===== src/rtl/lii_out_arbiter.sv =====
// lii_out_arbiter: shares one LII phy output channel among N kernel streams.
// Round-robin arbitration picks a grant holder. The holder streams beats
// through a single output register until MAXBURST beats have been sent or
// until it runs dry. The next scan then starts just after the released holder.
//
// state    | meaning
// ST_ARB   | scanning s_tvalid circularly from rr_ptr; no beat accepted
// ST_GRANT | grant_idx owns the channel; beats flow when output can take them
module lii_out_arbiter #(
  parameter int N        = 4,
  parameter int PW       = 256,
  parameter int MAXBURST = 16
) (
  input  logic                 aclk,
  input  logic                 arst,
  input  logic [N*PW-1:0]      s_tdata,
  input  logic [N-1:0]         s_tvalid,
  output logic [N-1:0]         s_tready,
  input  logic [N*8-1:0]       s_dst,
  input  logic [7:0]           cfg_src,
  output logic [PW-1:0]        lii_out_p0_tdata,
  output logic                 lii_out_p0_tvalid,
  input  logic                 lii_out_p0_tready,
  output logic [7:0]           lii_out_p0_src,
  output logic [7:0]           lii_out_p0_dst,
  output logic [$clog2(N)-1:0] grant_idx,
  output logic                 busy
);

  localparam int IW = $clog2(N);
  // MAXBURST=1 still needs a one-bit counter; it never counts past zero.
  localparam int CW = (MAXBURST > 1) ? $clog2(MAXBURST) : 1;
  localparam logic [CW-1:0] LAST_BEAT = CW'(MAXBURST - 1);
  localparam logic [IW-1:0] LAST_IDX  = IW'(N - 1);

  typedef enum logic {
    ST_ARB   = 1'b0,
    ST_GRANT = 1'b1
  } state_t;

  state_t          state_q, state_d;
  logic [IW-1:0]   rr_ptr_q, rr_ptr_d;
  logic [IW-1:0]   grant_idx_q, grant_idx_d;
  logic [CW-1:0]   burst_cnt_q, burst_cnt_d;
  logic            out_valid_q, out_valid_d;
  logic [PW-1:0]   out_data_q, out_data_d;
  logic [7:0]      out_dst_q, out_dst_d;

  logic            can_accept;
  logic            hit;
  logic [IW-1:0]   hit_idx;
  logic            g_valid;
  logic [PW-1:0]   g_data;
  logic [7:0]      g_dst;
  logic            accept;
  logic            release_grant;
  logic [IW-1:0]   next_ptr;

  // The output register can take a beat when it is empty or draining this cycle.
  assign can_accept = !out_valid_q || lii_out_p0_tready;

  // Circular scan from rr_ptr. The nearest offset wins, so offsets are walked
  // from farthest to nearest and the last match overwrites earlier ones.
  // The wrapped index is computed without modulo so non-power-of-two N works.
  always_comb begin
    logic [IW-1:0] idx;
    hit     = 1'b0;
    hit_idx = rr_ptr_q;
    idx     = rr_ptr_q;
    for (int k = N - 1; k >= 1; k--) begin
      if (rr_ptr_q >= IW'(N - k)) begin
        idx = rr_ptr_q - IW'(N - k);
      end else begin
        idx = rr_ptr_q + IW'(k);
      end
      if (s_tvalid[idx]) begin
        hit     = 1'b1;
        hit_idx = idx;
      end
    end
    if (s_tvalid[rr_ptr_q]) begin
      hit     = 1'b1;
      hit_idx = rr_ptr_q;
    end
  end

  // Select the valid, data and destination of the current grant holder.
  always_comb begin
    g_valid = 1'b0;
    g_data  = '0;
    g_dst   = '0;
    for (int i = 0; i < N; i++) begin
      if (grant_idx_q == IW'(i)) begin
        g_valid = s_tvalid[i];
        g_data  = s_tdata[i*PW +: PW];
        g_dst   = s_dst[i*8 +: 8];
      end
    end
  end

  // Only the holder sees ready, and only while the output register has room.
  always_comb begin
    s_tready = '0;
    for (int i = 0; i < N; i++) begin
      s_tready[i] = (state_q == ST_GRANT) && (grant_idx_q == IW'(i)) && can_accept;
    end
  end

  assign accept = (state_q == ST_GRANT) && g_valid && can_accept;

  // A stalled output never releases: running dry only counts when a beat could
  // have moved.
  assign release_grant = (accept && (burst_cnt_q == LAST_BEAT)) ||
                         (can_accept && !g_valid);

  assign next_ptr = (grant_idx_q == LAST_IDX) ? '0 : grant_idx_q + IW'(1);

  // Next-state logic for the FSM, burst counter and output register.
  always_comb begin
    state_d     = state_q;
    rr_ptr_d    = rr_ptr_q;
    grant_idx_d = grant_idx_q;
    burst_cnt_d = burst_cnt_q;
    out_valid_d = out_valid_q;
    out_data_d  = out_data_q;
    out_dst_d   = out_dst_q;

    if (accept) begin
      out_valid_d = 1'b1;
      out_data_d  = g_data;
      out_dst_d   = g_dst;
    end else if (lii_out_p0_tready) begin
      out_valid_d = 1'b0;
    end

    case (state_q)
      ST_ARB: begin
        if (hit) begin
          state_d     = ST_GRANT;
          grant_idx_d = hit_idx;
          burst_cnt_d = '0;
        end
      end
      ST_GRANT: begin
        if (accept) begin
          burst_cnt_d = burst_cnt_q + CW'(1);
        end
        if (release_grant) begin
          state_d  = ST_ARB;
          rr_ptr_d = next_ptr;
        end
      end
      default: begin
        state_d = ST_ARB;
      end
    endcase
  end

  // Register all state; reset discards any held beat without draining it.
  always_ff @(posedge aclk) begin
    if (arst) begin
      state_q     <= ST_ARB;
      rr_ptr_q    <= '0;
      grant_idx_q <= '0;
      burst_cnt_q <= '0;
      out_valid_q <= 1'b0;
      out_data_q  <= '0;
      out_dst_q   <= '0;
    end else begin
      state_q     <= state_d;
      rr_ptr_q    <= rr_ptr_d;
      grant_idx_q <= grant_idx_d;
      burst_cnt_q <= burst_cnt_d;
      out_valid_q <= out_valid_d;
      out_data_q  <= out_data_d;
      out_dst_q   <= out_dst_d;
    end
  end

  assign lii_out_p0_tdata  = out_data_q;
  assign lii_out_p0_tvalid = out_valid_q;
  assign lii_out_p0_dst    = out_dst_q;
  assign lii_out_p0_src    = cfg_src;
  assign grant_idx         = grant_idx_q;
  assign busy              = (state_q == ST_GRANT);

endmodule


===== config.mk =====
export PLATFORM = asap7
export DESIGN_NAME = lii_out_arbiter
export DESIGN_NICKNAME = d
export VERILOG_FILES = /design/src/rtl/lii_out_arbiter.sv
export SDC_FILE = /design/constraint.sdc
export NUM_CORES = 1
export LEC_CHECK = 0
export BUFFER_PORTS_ARGS = -buffer_cell BUFx2_ASAP7_75t_R
export CAP_MARGIN = 0
export CORE_AREA = 1.2 1.2 45.1 45.3
export CORNER = TC
export DETAILED_ROUTE_END_ITERATION = 8
export DIE_AREA = 0 0 46.3 46.5
export PLACE_DENSITY = 0.42
export SETUP_SLACK_MARGIN = 30.0
export SLEW_MARGIN = 20
export SYNTH_ARGS = -nofsm -noshare
export SYNTH_HDL_FRONTEND = slang
export SYNTH_SLANG_ARGS = --single-unit

===== constraint.sdc =====
# times in ps, capacitances in fF
create_clock -name aclk -period 260 [get_ports aclk]
set_input_delay 13 -clock aclk [delete_from_list [all_inputs] [get_ports aclk]]
set_output_delay 13 -clock aclk [all_outputs]
set_load 2 [all_outputs]

==> impl_metrics.prom, run 1 <==
# TYPE chip_impl_metric gauge
chip_impl_metric{name="synth.ff_latch_count",unit=""} 274
chip_impl_metric{name="layout_setup_ws",unit="ps"} -71.2
chip_impl_info{name="outcome",value="complete, but fails checks"} 1
chip_impl_metric{name="drc_errors",unit=""} 0
chip_impl_metric{name="synthesized_area_per_cell",unit="um^2"} 0.109
chip_impl_metric{name="flow.area_growth_from_synthesis",unit="%"} 79.6
chip_impl_metric{name="first_pass_iteration_count_of_the_detailed_router",unit=""} 5
chip_impl_metric{name="final-setup-viol-count",unit=""} 278
chip_impl_metric{name="post-route-period-util",unit="%"} 127
chip_impl_metric{name="synth_largest_type_area_fraction",unit="%"} 24.4
chip_impl_metric{name="ioPinCount",unit=""} 1351
chip_impl_metric{name="ir_worst_vdd",unit="V"} 0.00602
chip_impl_metric{name="routed_vias_inst",unit=""} 6.43
chip_impl_info{name="failed_checks",value="negative setup slack"} 1
chip_impl_info{name="crit_path_start_kind",value="flop"} 1
chip_impl_metric{name="drv_cap",unit=""} 0
chip_impl_info{name="cts_root_cell",value="BUFx16f"} 1
chip_impl_metric{name="num-fill-cells",unit=""} 9222
chip_impl_metric{name="pins_over_slew_limit",unit=""} 0
chip_impl_metric{name="rows",unit=""} 162
chip_impl_info{name="synth_commonest_cells",value="805 x INVx1, 533 x OA211x2, 532 x NAND2x1"} 1
chip_impl_metric{name="route.m4.wl",unit="mm"} 2.06
chip_impl_metric{name="hpwlAfterDp",unit="mm"} 15.0
chip_impl_metric{name="grt_overflow",unit=""} 0
chip_impl_info{name="worst_path_max_delay_cell",value="DFFHQNx3"} 1
chip_impl_metric{name="critical_path_required",unit="ps"} 330
chip_impl_metric{name="global_route.usage.total",unit="%"} 9.61
chip_impl_metric{name="io_buffers",unit=""} 1334
chip_impl_metric{name="syn-cell-area",unit="um^2"} 327
chip_impl_metric{name="routabilityCongestion",unit=""} 0.596
chip_impl_metric{name="diodes",unit=""} 0
chip_impl_metric{name="critPathMaxStageDelay",unit="ps"} 73
chip_impl_metric{name="grt_max_degree",unit=""} 54
chip_impl_metric{name="timing.clock.skew",unit="ps"} 9.30
chip_impl_metric{name="final_cells",unit=""} 6459
chip_impl_metric{name="power_per_cell_area",unit="mW/mm^2"} 10600
chip_impl_metric{name="number_of_distinct_standard_cells_referenced_by_the_synthesized_netlist",unit=""} 30
chip_impl_metric{name="yosysWarnings",unit=""} 1
chip_impl_metric{name="detailroute.wirelength.m3",unit="mm"} 8.26
chip_impl_metric{name="total_leakage_power",unit="nW"} 548
chip_impl_metric{name="r2r.worst_path.cells",unit=""} 10
chip_impl_info{name="timing_worst_setup_path_type",value="reg -> reg"} 1
chip_impl_metric{name="finalWorstPathRequiredPeriod",unit="ps"} 331
chip_impl_metric{name="h-tree-depth",unit=""} 1
chip_impl_info{name="synth_flop_cell",value="DFFHQNx1"} 1
chip_impl_metric{name="post-place-cells",unit=""} 4639
chip_impl_metric{name="cts.path.max_buffers",unit=""} 3
chip_impl_info{name="top_cells_by_area_in_the_synthesized_netlist",value="DFFHQNx1 24%, OA211x2 19%, NAND2x1 14%"} 1
chip_impl_metric{name="clock_latency",unit="ps"} 87
chip_impl_info{name="worst_setup_path_end_kind",value="flop"} 1
chip_impl_metric{name="ant_nets",unit=""} 0
chip_impl_metric{name="synth_async_sr_flop_share",unit="%"} 0
chip_impl_metric{name="clkSinkCount",unit=""} 274
chip_impl_metric{name="hold_depth",unit=""} 5
chip_impl_info{name="cts_tree",value="built"} 1
chip_impl_metric{name="vias_after_detailed_routing",unit=""} 41600
chip_impl_metric{name="arrival",unit="ps"} 401
chip_impl_metric{name="die_height",unit="um"} 46.5
chip_impl_metric{name="share_of_final_layout_standard_cells_stronger_than_drive_strength_1",unit="%"} 68.6
chip_impl_metric{name="nets",unit=""} 7112
chip_impl_metric{name="initial_core_util",unit="%"} 17.1
chip_impl_metric{name="numCtsBuffers",unit=""} 20
chip_impl_metric{name="maxSlewHeadroom",unit="%"} 62.8
chip_impl_metric{name="drt_first_iter_violations",unit=""} 674
chip_impl_info{name="hp-class",value="in -> reg"} 1
chip_impl_info{name="synth.largest_area_cell",value="DFFHQNx1"} 1
chip_impl_metric{name="wirelength_m2",unit="mm"} 7.19
chip_impl_metric{name="avgRoutedWirePerCell",unit="um"} 2.94
chip_impl_info{name="crit_path_cell_trace",value="BUFx6f > AND2x4 > AO21x1 > AO22x2 > BUFx6f > BUFx12f > BUFx6f > BUFx12f > OA21x2 > AOI211x1"} 1
chip_impl_metric{name="synthCells",unit=""} 2998
chip_impl_metric{name="first_global_vias",unit=""} 35100
chip_impl_metric{name="dieWidth",unit="um"} 46.3
chip_impl_metric{name="core_region_area",unit="mm^2"} 0.00192
chip_impl_info{name="cell_with_the_most_instances_after_synthesis",value="INVx1"} 1
chip_impl_metric{name="floorplan.die_area",unit="mm^2"} 0.00215
chip_impl_metric{name="synthesis.nets",unit=""} 4069
chip_impl_metric{name="clkSlewWorstSetupHoldPaths",unit="ps"} 15
chip_impl_metric{name="synth.yosys.seq_area_share",unit="%"} 24.4
chip_impl_metric{name="detail_route.wirelength",unit="mm"} 19.0
chip_impl_metric{name="worst-path-max-fanout",unit=""} 8
chip_impl_metric{name="timing.fmax",unit="MHz"} 3020
chip_impl_metric{name="grt_first_pass_wirelength",unit="mm"} 24.4
chip_impl_metric{name="postLayoutCoreUtil",unit="%"} 30.6
chip_impl_info{name="grt_setup_unrepaired",value="true"} 1
chip_impl_metric{name="worst-slew-pin-transition",unit="ps"} 119
chip_impl_metric{name="hold_violation_count_in_the_final_report",unit=""} 0
chip_impl_info{name="top_cell_by_count_worst_path",value="BUFx6f"} 1
## sequential cells by signal, summed over array words and instances (netlist names)
register,flops
lii_out_p0_tvalid,1
burst_cnt_q,4
lii_out_p0_tdata,256
rr_ptr_q,2
lii_out_p0_dst,8
busy,1
grant_idx,2
## metal layers
metal / share of wire, % / vias up / track usage, %
M1: - / 15900 / -
M2: 38 / 21800 / 20.2
M3: 44 / 2962 / 17.2
M4: 11 / 867 / 5.41
M5: 7.5 / 18 / 4.65
M6: 0.10 / 8 / 0.0938
M7: 0.037 / - / 0.0308
## critical path, delay by kind of cell, from the launching register on
| kind | cells | cell delay [ps] |
|---|---|---|
| compound gates | 4 | 105 |
| buf+inv | 5 | 107 |
| flops | 1 | 73 |
| simple gates | 1 | 19 |
## what timing repair did
item	in CTS	in global routing
hold buffers	939	792
setup buffers	10	22
gates resized for setup	67	110
endpoints found under the setup margin	287	283
pin swaps	3	14
endpoints found under the hold margin	271	264
gates cloned	5	18
## cells by family (layout without fill, tap and decap cells)
| kind of cell | Yosys count | in the layout | synth area share, % |
|---|---|---|---|
| compound gates | 1083 | 1083 | 42.2 |
| xor+xnor | 1 | 1 | 0.0490 |
| buf+inv | 1081 | 4136 | 18.2 |
| flops | 274 | 274 | 24.4 |
| simple gates | 559 | 559 | 15.0 |
## cells in the final DEF, fill, tap and decap left out, drive strengths merged
master,instances
AND4,1
DFFHQN,274
AO221,4
OR5,2
OAI21,2
OA31,1
AO21,4
AO22,2
AOI211,265
OA21,268
NOR2,4
AND2,8
OR4,6
BUF,3324
INV,810
NAND2,532
OA221,1
OR3,4
AOI22,1
CKINVDC,2
NAND3,2
AOI21,2
XOR2,1
OA211,533
## cell type report
class	instances	area, um^2	area share [%]
well taps	406	11.8	2.02
clock buffers	29	10.4	1.76
clock inverters	5	1.02	0.174
inverters	807	35.5	6.04
repair buffers	3295	261	44.4
multi-input cells	1643	188	32.0
flip-flops and latches	274	80.0	13.6
## per-stage QoR
stage	setup TNS (ps)	hold WS (ps)	total power, mW	setup WS (ps)	area, um^2
CTS	-15548	-42.2	5.91	-65.5	519
floorplan	-4633	36.6	3.30	-21.6	327
finish	-16017	2.71	6.22	-71.2	587
global placement	-11551	26.0	4.15	-54.8	433
detailed placement	-11783	26.0	4.15	-55.4	433
global route	-18763	-0.0659	6.43	-80.4	587
## where the power goes
part | switching [mW] | internal [mW] | leakage [nW]
Combinational | 1.40 | 1.67 | 469
Sequential | 0.128 | 1.56 | 61.6
Clock | 0.556 | 0.903 | 17.5
Total | 2.09 | 4.14 | 548
## worst paths after layout
check                                startpoint                            endpoint  slack, ps
max                   grant_idx[0]$_SDFFE_PP0P_  lii_out_p0_tdata[185]$_SDFFE_PP0P_        -71
min                                s_tdata[848]   lii_out_p0_tdata[80]$_SDFFE_PP0P_          3
max reg2reg           grant_idx[0]$_SDFFE_PP0P_  lii_out_p0_tdata[185]$_SDFFE_PP0P_        -71
min reg2reg  lii_out_p0_tdata[142]$_SDFFE_PP0P_  lii_out_p0_tdata[142]$_SDFFE_PP0P_         58
No activity file was read; power rests on OpenSTA's default activity.
==> run 2, diff against run 1 <==
- PLACE_DENSITY: 0.42 -> 0.5
==> impl_metrics.prom, run 2 (synthesis gave the netlist of run 1 again) <==
# TYPE chip_impl_metric gauge
chip_impl_info{name="min_delay_worst_endpoint",value="lii_out_p0_tdata[85]$_SDFFE_PP0P_"} 1
chip_impl_info{name="grt_setup_unrepaired",value="true"} 1
chip_impl_metric{name="placedInstanceArea",unit="um^2"} 431
chip_impl_info{name="timing.hold.worst.start",value="s_tdata[853]"} 1
chip_impl_metric{name="num-fill-cells",unit=""} 8726
chip_impl_metric{name="vias_after_detailed_routing",unit=""} 43200
chip_impl_info{name="critical_path.reg2reg.endpoint",value="lii_out_p0_tdata[221]$_SDFFE_PP0P_"} 1
chip_impl_metric{name="routabilityCongestion",unit=""} 0.629
chip_impl_metric{name="numCtsBuffers",unit=""} 20
chip_impl_metric{name="initial_core_util",unit="%"} 17.1
chip_impl_info{name="worst_setup_path_end_kind",value="flop"} 1
chip_impl_metric{name="largest_register_ffs",unit=""} 256
chip_impl_metric{name="timing.clock.skew",unit="ps"} 7.72
chip_impl_metric{name="global_route.usage.total",unit="%"} 10.1
chip_impl_metric{name="finalWorstPathRequiredPeriod",unit="ps"} 342
chip_impl_metric{name="power_per_cell_area",unit="mW/mm^2"} 10600
chip_impl_metric{name="ant_nets",unit=""} 0
chip_impl_info{name="crit_path_start_kind",value="flop"} 1
chip_impl_metric{name="pre_cts_ws",unit="ps"} -54.3
chip_impl_metric{name="share_of_final_layout_standard_cells_stronger_than_drive_strength_1",unit="%"} 68.9
chip_impl_info{name="outcome",value="complete, but fails checks"} 1
chip_impl_metric{name="hold_violation_count_in_the_final_report",unit=""} 0
chip_impl_metric{name="layout_setup_ws",unit="ps"} -81.8
chip_impl_metric{name="critPathMaxStageDelay",unit="ps"} 84
chip_impl_metric{name="arrival",unit="ps"} 413
chip_impl_metric{name="clkSinkCount",unit=""} 274
chip_impl_info{name="hp-class",value="in -> reg"} 1
chip_impl_metric{name="routed_vias_inst",unit=""} 6.61
chip_impl_metric{name="grt_first_pass_wirelength",unit="mm"} 25.2
chip_impl_metric{name="critPathBufInv",unit=""} 5
chip_impl_metric{name="worst-path-max-fanout",unit=""} 52
chip_impl_info{name="crit_path_cell_trace",value="BUFx6f > INVx6 > BUFx6f > BUFx12f > BUFx24 > OA211x2 > OA21x2 > AOI211x1"} 1
chip_impl_metric{name="hold_depth",unit=""} 5
chip_impl_metric{name="h-tree-depth",unit=""} 1
chip_impl_info{name="timing_worst_setup_path_type",value="reg -> reg"} 1
chip_impl_metric{name="ir_worst_vdd",unit="V"} 0.00569
chip_impl_info{name="layout_common_cells",value="3127 x BUFx2, 804 x INVx1, 533 x OA211x2, 532 x NAND2x1, 272 x DFFHQNx1"} 1
chip_impl_metric{name="floorplan.die_area",unit="mm^2"} 0.00215
chip_impl_metric{name="rows",unit=""} 162
chip_impl_metric{name="fin_area",unit="um^2"} 595
chip_impl_metric{name="grt_max_degree",unit=""} 61
chip_impl_metric{name="nets",unit=""} 7192
chip_impl_metric{name="ioPinCount",unit=""} 1351
chip_impl_metric{name="critical_path_required",unit="ps"} 332
chip_impl_metric{name="avgRoutedWirePerCell",unit="um"} 3.07
chip_impl_info{name="failed_checks",value="negative setup slack"} 1
chip_impl_metric{name="final-setup-viol-count",unit=""} 278
chip_impl_metric{name="clock_latency",unit="ps"} 85
chip_impl_metric{name="clkSlewWorstSetupHoldPaths",unit="ps"} 16
chip_impl_metric{name="timing.fmax",unit="MHz"} 2930
chip_impl_metric{name="finalPower",unit="mW"} 6.29
chip_impl_metric{name="dieWidth",unit="um"} 46.3
chip_impl_metric{name="grt_overflow",unit=""} 0
chip_impl_info{name="cts_tree",value="built"} 1
chip_impl_info{name="r2r_start",value="grant_idx[1]$_SDFFE_PP0P_"} 1
chip_impl_metric{name="cts.path.max_buffers",unit=""} 3
chip_impl_metric{name="core_region_area",unit="mm^2"} 0.00192
chip_impl_metric{name="finalHoldWorstSlack",unit="ps"} 1.05
chip_impl_metric{name="diodes",unit=""} 0
chip_impl_info{name="timing.critical_path.max_delay_family",value="compound AO/OA/AOI/OAI gates"} 1
chip_impl_info{name="cts_root_cell",value="BUFx16f"} 1
chip_impl_metric{name="detail_route.wirelength",unit="mm"} 20.1
chip_impl_metric{name="maxSlewHeadroom",unit="%"} 58.1
chip_impl_metric{name="drt_first_iter_violations",unit=""} 826
chip_impl_metric{name="drv_cap",unit=""} 0
chip_impl_metric{name="worst-slew-pin-transition",unit="ps"} 134
chip_impl_metric{name="total_leakage_power",unit="nW"} 559
chip_impl_metric{name="fin_tns_setup",unit="ps"} -17301
chip_impl_metric{name="post-route-period-util",unit="%"} 131
chip_impl_metric{name="worst-r2r-setup-slack",unit="ps"} -82
chip_impl_info{name="worst_path_max_delay_cell",value="OA211x2"} 1
chip_impl_metric{name="first_pass_iteration_count_of_the_detailed_router",unit=""} 4
chip_impl_metric{name="hpwlAfterDp",unit="mm"} 15.6
chip_impl_metric{name="io_buffers",unit=""} 1334
chip_impl_metric{name="drc_errors",unit=""} 0
chip_impl_info{name="commonest_non_fill_non_tap_cell_in_the_layout",value="BUFx2"} 1
chip_impl_info{name="top_cell_by_count_worst_path",value="BUFx6f"} 1
chip_impl_metric{name="die_height",unit="um"} 46.5
chip_impl_metric{name="pins_over_slew_limit",unit=""} 0
chip_impl_metric{name="first_global_vias",unit=""} 35200
chip_impl_metric{name="flow.area_growth_from_synthesis",unit="%"} 82.0
chip_impl_metric{name="r2r.worst_path.cells",unit=""} 8
-- run 2: cell count changes in the layout (fill, tap and decap cells not counted), moves of 2 or more --
cell	before	now
BUFx3	74	68
BUFx6f	76	89
BUFx2	3061	3127
NAND2x2	6	0
INVx3	1	4
BUFx16f	5	7
BUFx12f	58	63
NAND2x1	526	532
-- run 2: cell type report --
class	count	area, um^2	area share, %
timing repair buffer	3375	269	45.2
tap	406	11.8	1.99
inverter	807	35.5	5.96
clock buffer	28	10.0	1.68
clock inverter	6	0.962	0.162
sequential	274	80.0	13.4
multi-input combinational	1643	188	31.6
-- run 2: report_power, final --
group | switching (mW) | internal (mW) | total [mW]
registers | 0.131 | 1.56 | 1.69
logic | 1.45 | 1.74 | 3.18
clock network | 0.545 | 0.871 | 1.42
-- run 2: routing by layer --
metal | up-vias | track usage, % | wire [um]
M1 | 16100 | - | -
M2 | 22400 | 20.7 | 7160
M3 | 3728 | 17.8 | 8680
M4 | 919 | 6.39 | 2710
M5 | 10 | 5.04 | 1490
M6 | 8 | 0.0540 | 10
M7 | - | 0 | 0
-- run 2: what timing repair did --
action | 4_1_cts | 5_1_grt
setup endpoints to repair | 296 | 282
resized for setup | 160 | 77
gates cloned | 20 | 15
setup buffers | 23 | 39
endpoints found under the hold margin | 274 | 264
pin swaps | 25 | 22
hold buffers | 940 | 856
-- run 2: worst register-to-register path: cells and delay by family, from the launching register on --
| family | cells | stage delay, ps |
|---|---|---|
| AO/OA/AOI/OAI | 3 | 168 |
| buffers and inverters | 5 | 93 |
| flip-flops | 1 | 67 |
-- run 2: how the worst max path moves through the flow --
stage / to / startpoint / slack [ps] / cells after the start
detailed placement: lii_out_p0_tdata[126]$_SDFFE_PP0P_ / grant_idx[0]$_SDFFE_PP0P_ / -54 / 5
floorplan: burst_cnt_q[3]$_SDFFE_PP0P_ / grant_idx[1]$_SDFFE_PP0P_ / -22 / 7
global route: lii_out_p0_tdata[10]$_SDFFE_PP0P_ / grant_idx[0]$_SDFFE_PP0P_ / -85 / 10
finish: lii_out_p0_tdata[221]$_SDFFE_PP0P_ / grant_idx[1]$_SDFFE_PP0P_ / -82 / 8
CTS: lii_out_p0_tdata[75]$_SDFFE_PP0P_ / grant_idx[1]$_SDFFE_PP0P_ / -78 / 7
global placement: lii_out_p0_tdata[88]$_SDFFE_PP0P_ / grant_idx[0]$_SDFFE_PP0P_ / -53 / 6
-- run 2: stage by stage --
step / cells / util [%]
4_1_cts: 5629 / 27.3
2_1_floorplan: 2998 / -
5_1_grt: 6539 / 31.0
3_3_place_gp: 4612 / 22.5
6_report: 6539 / 31.0
3_5_place_dp: 4612 / 22.5
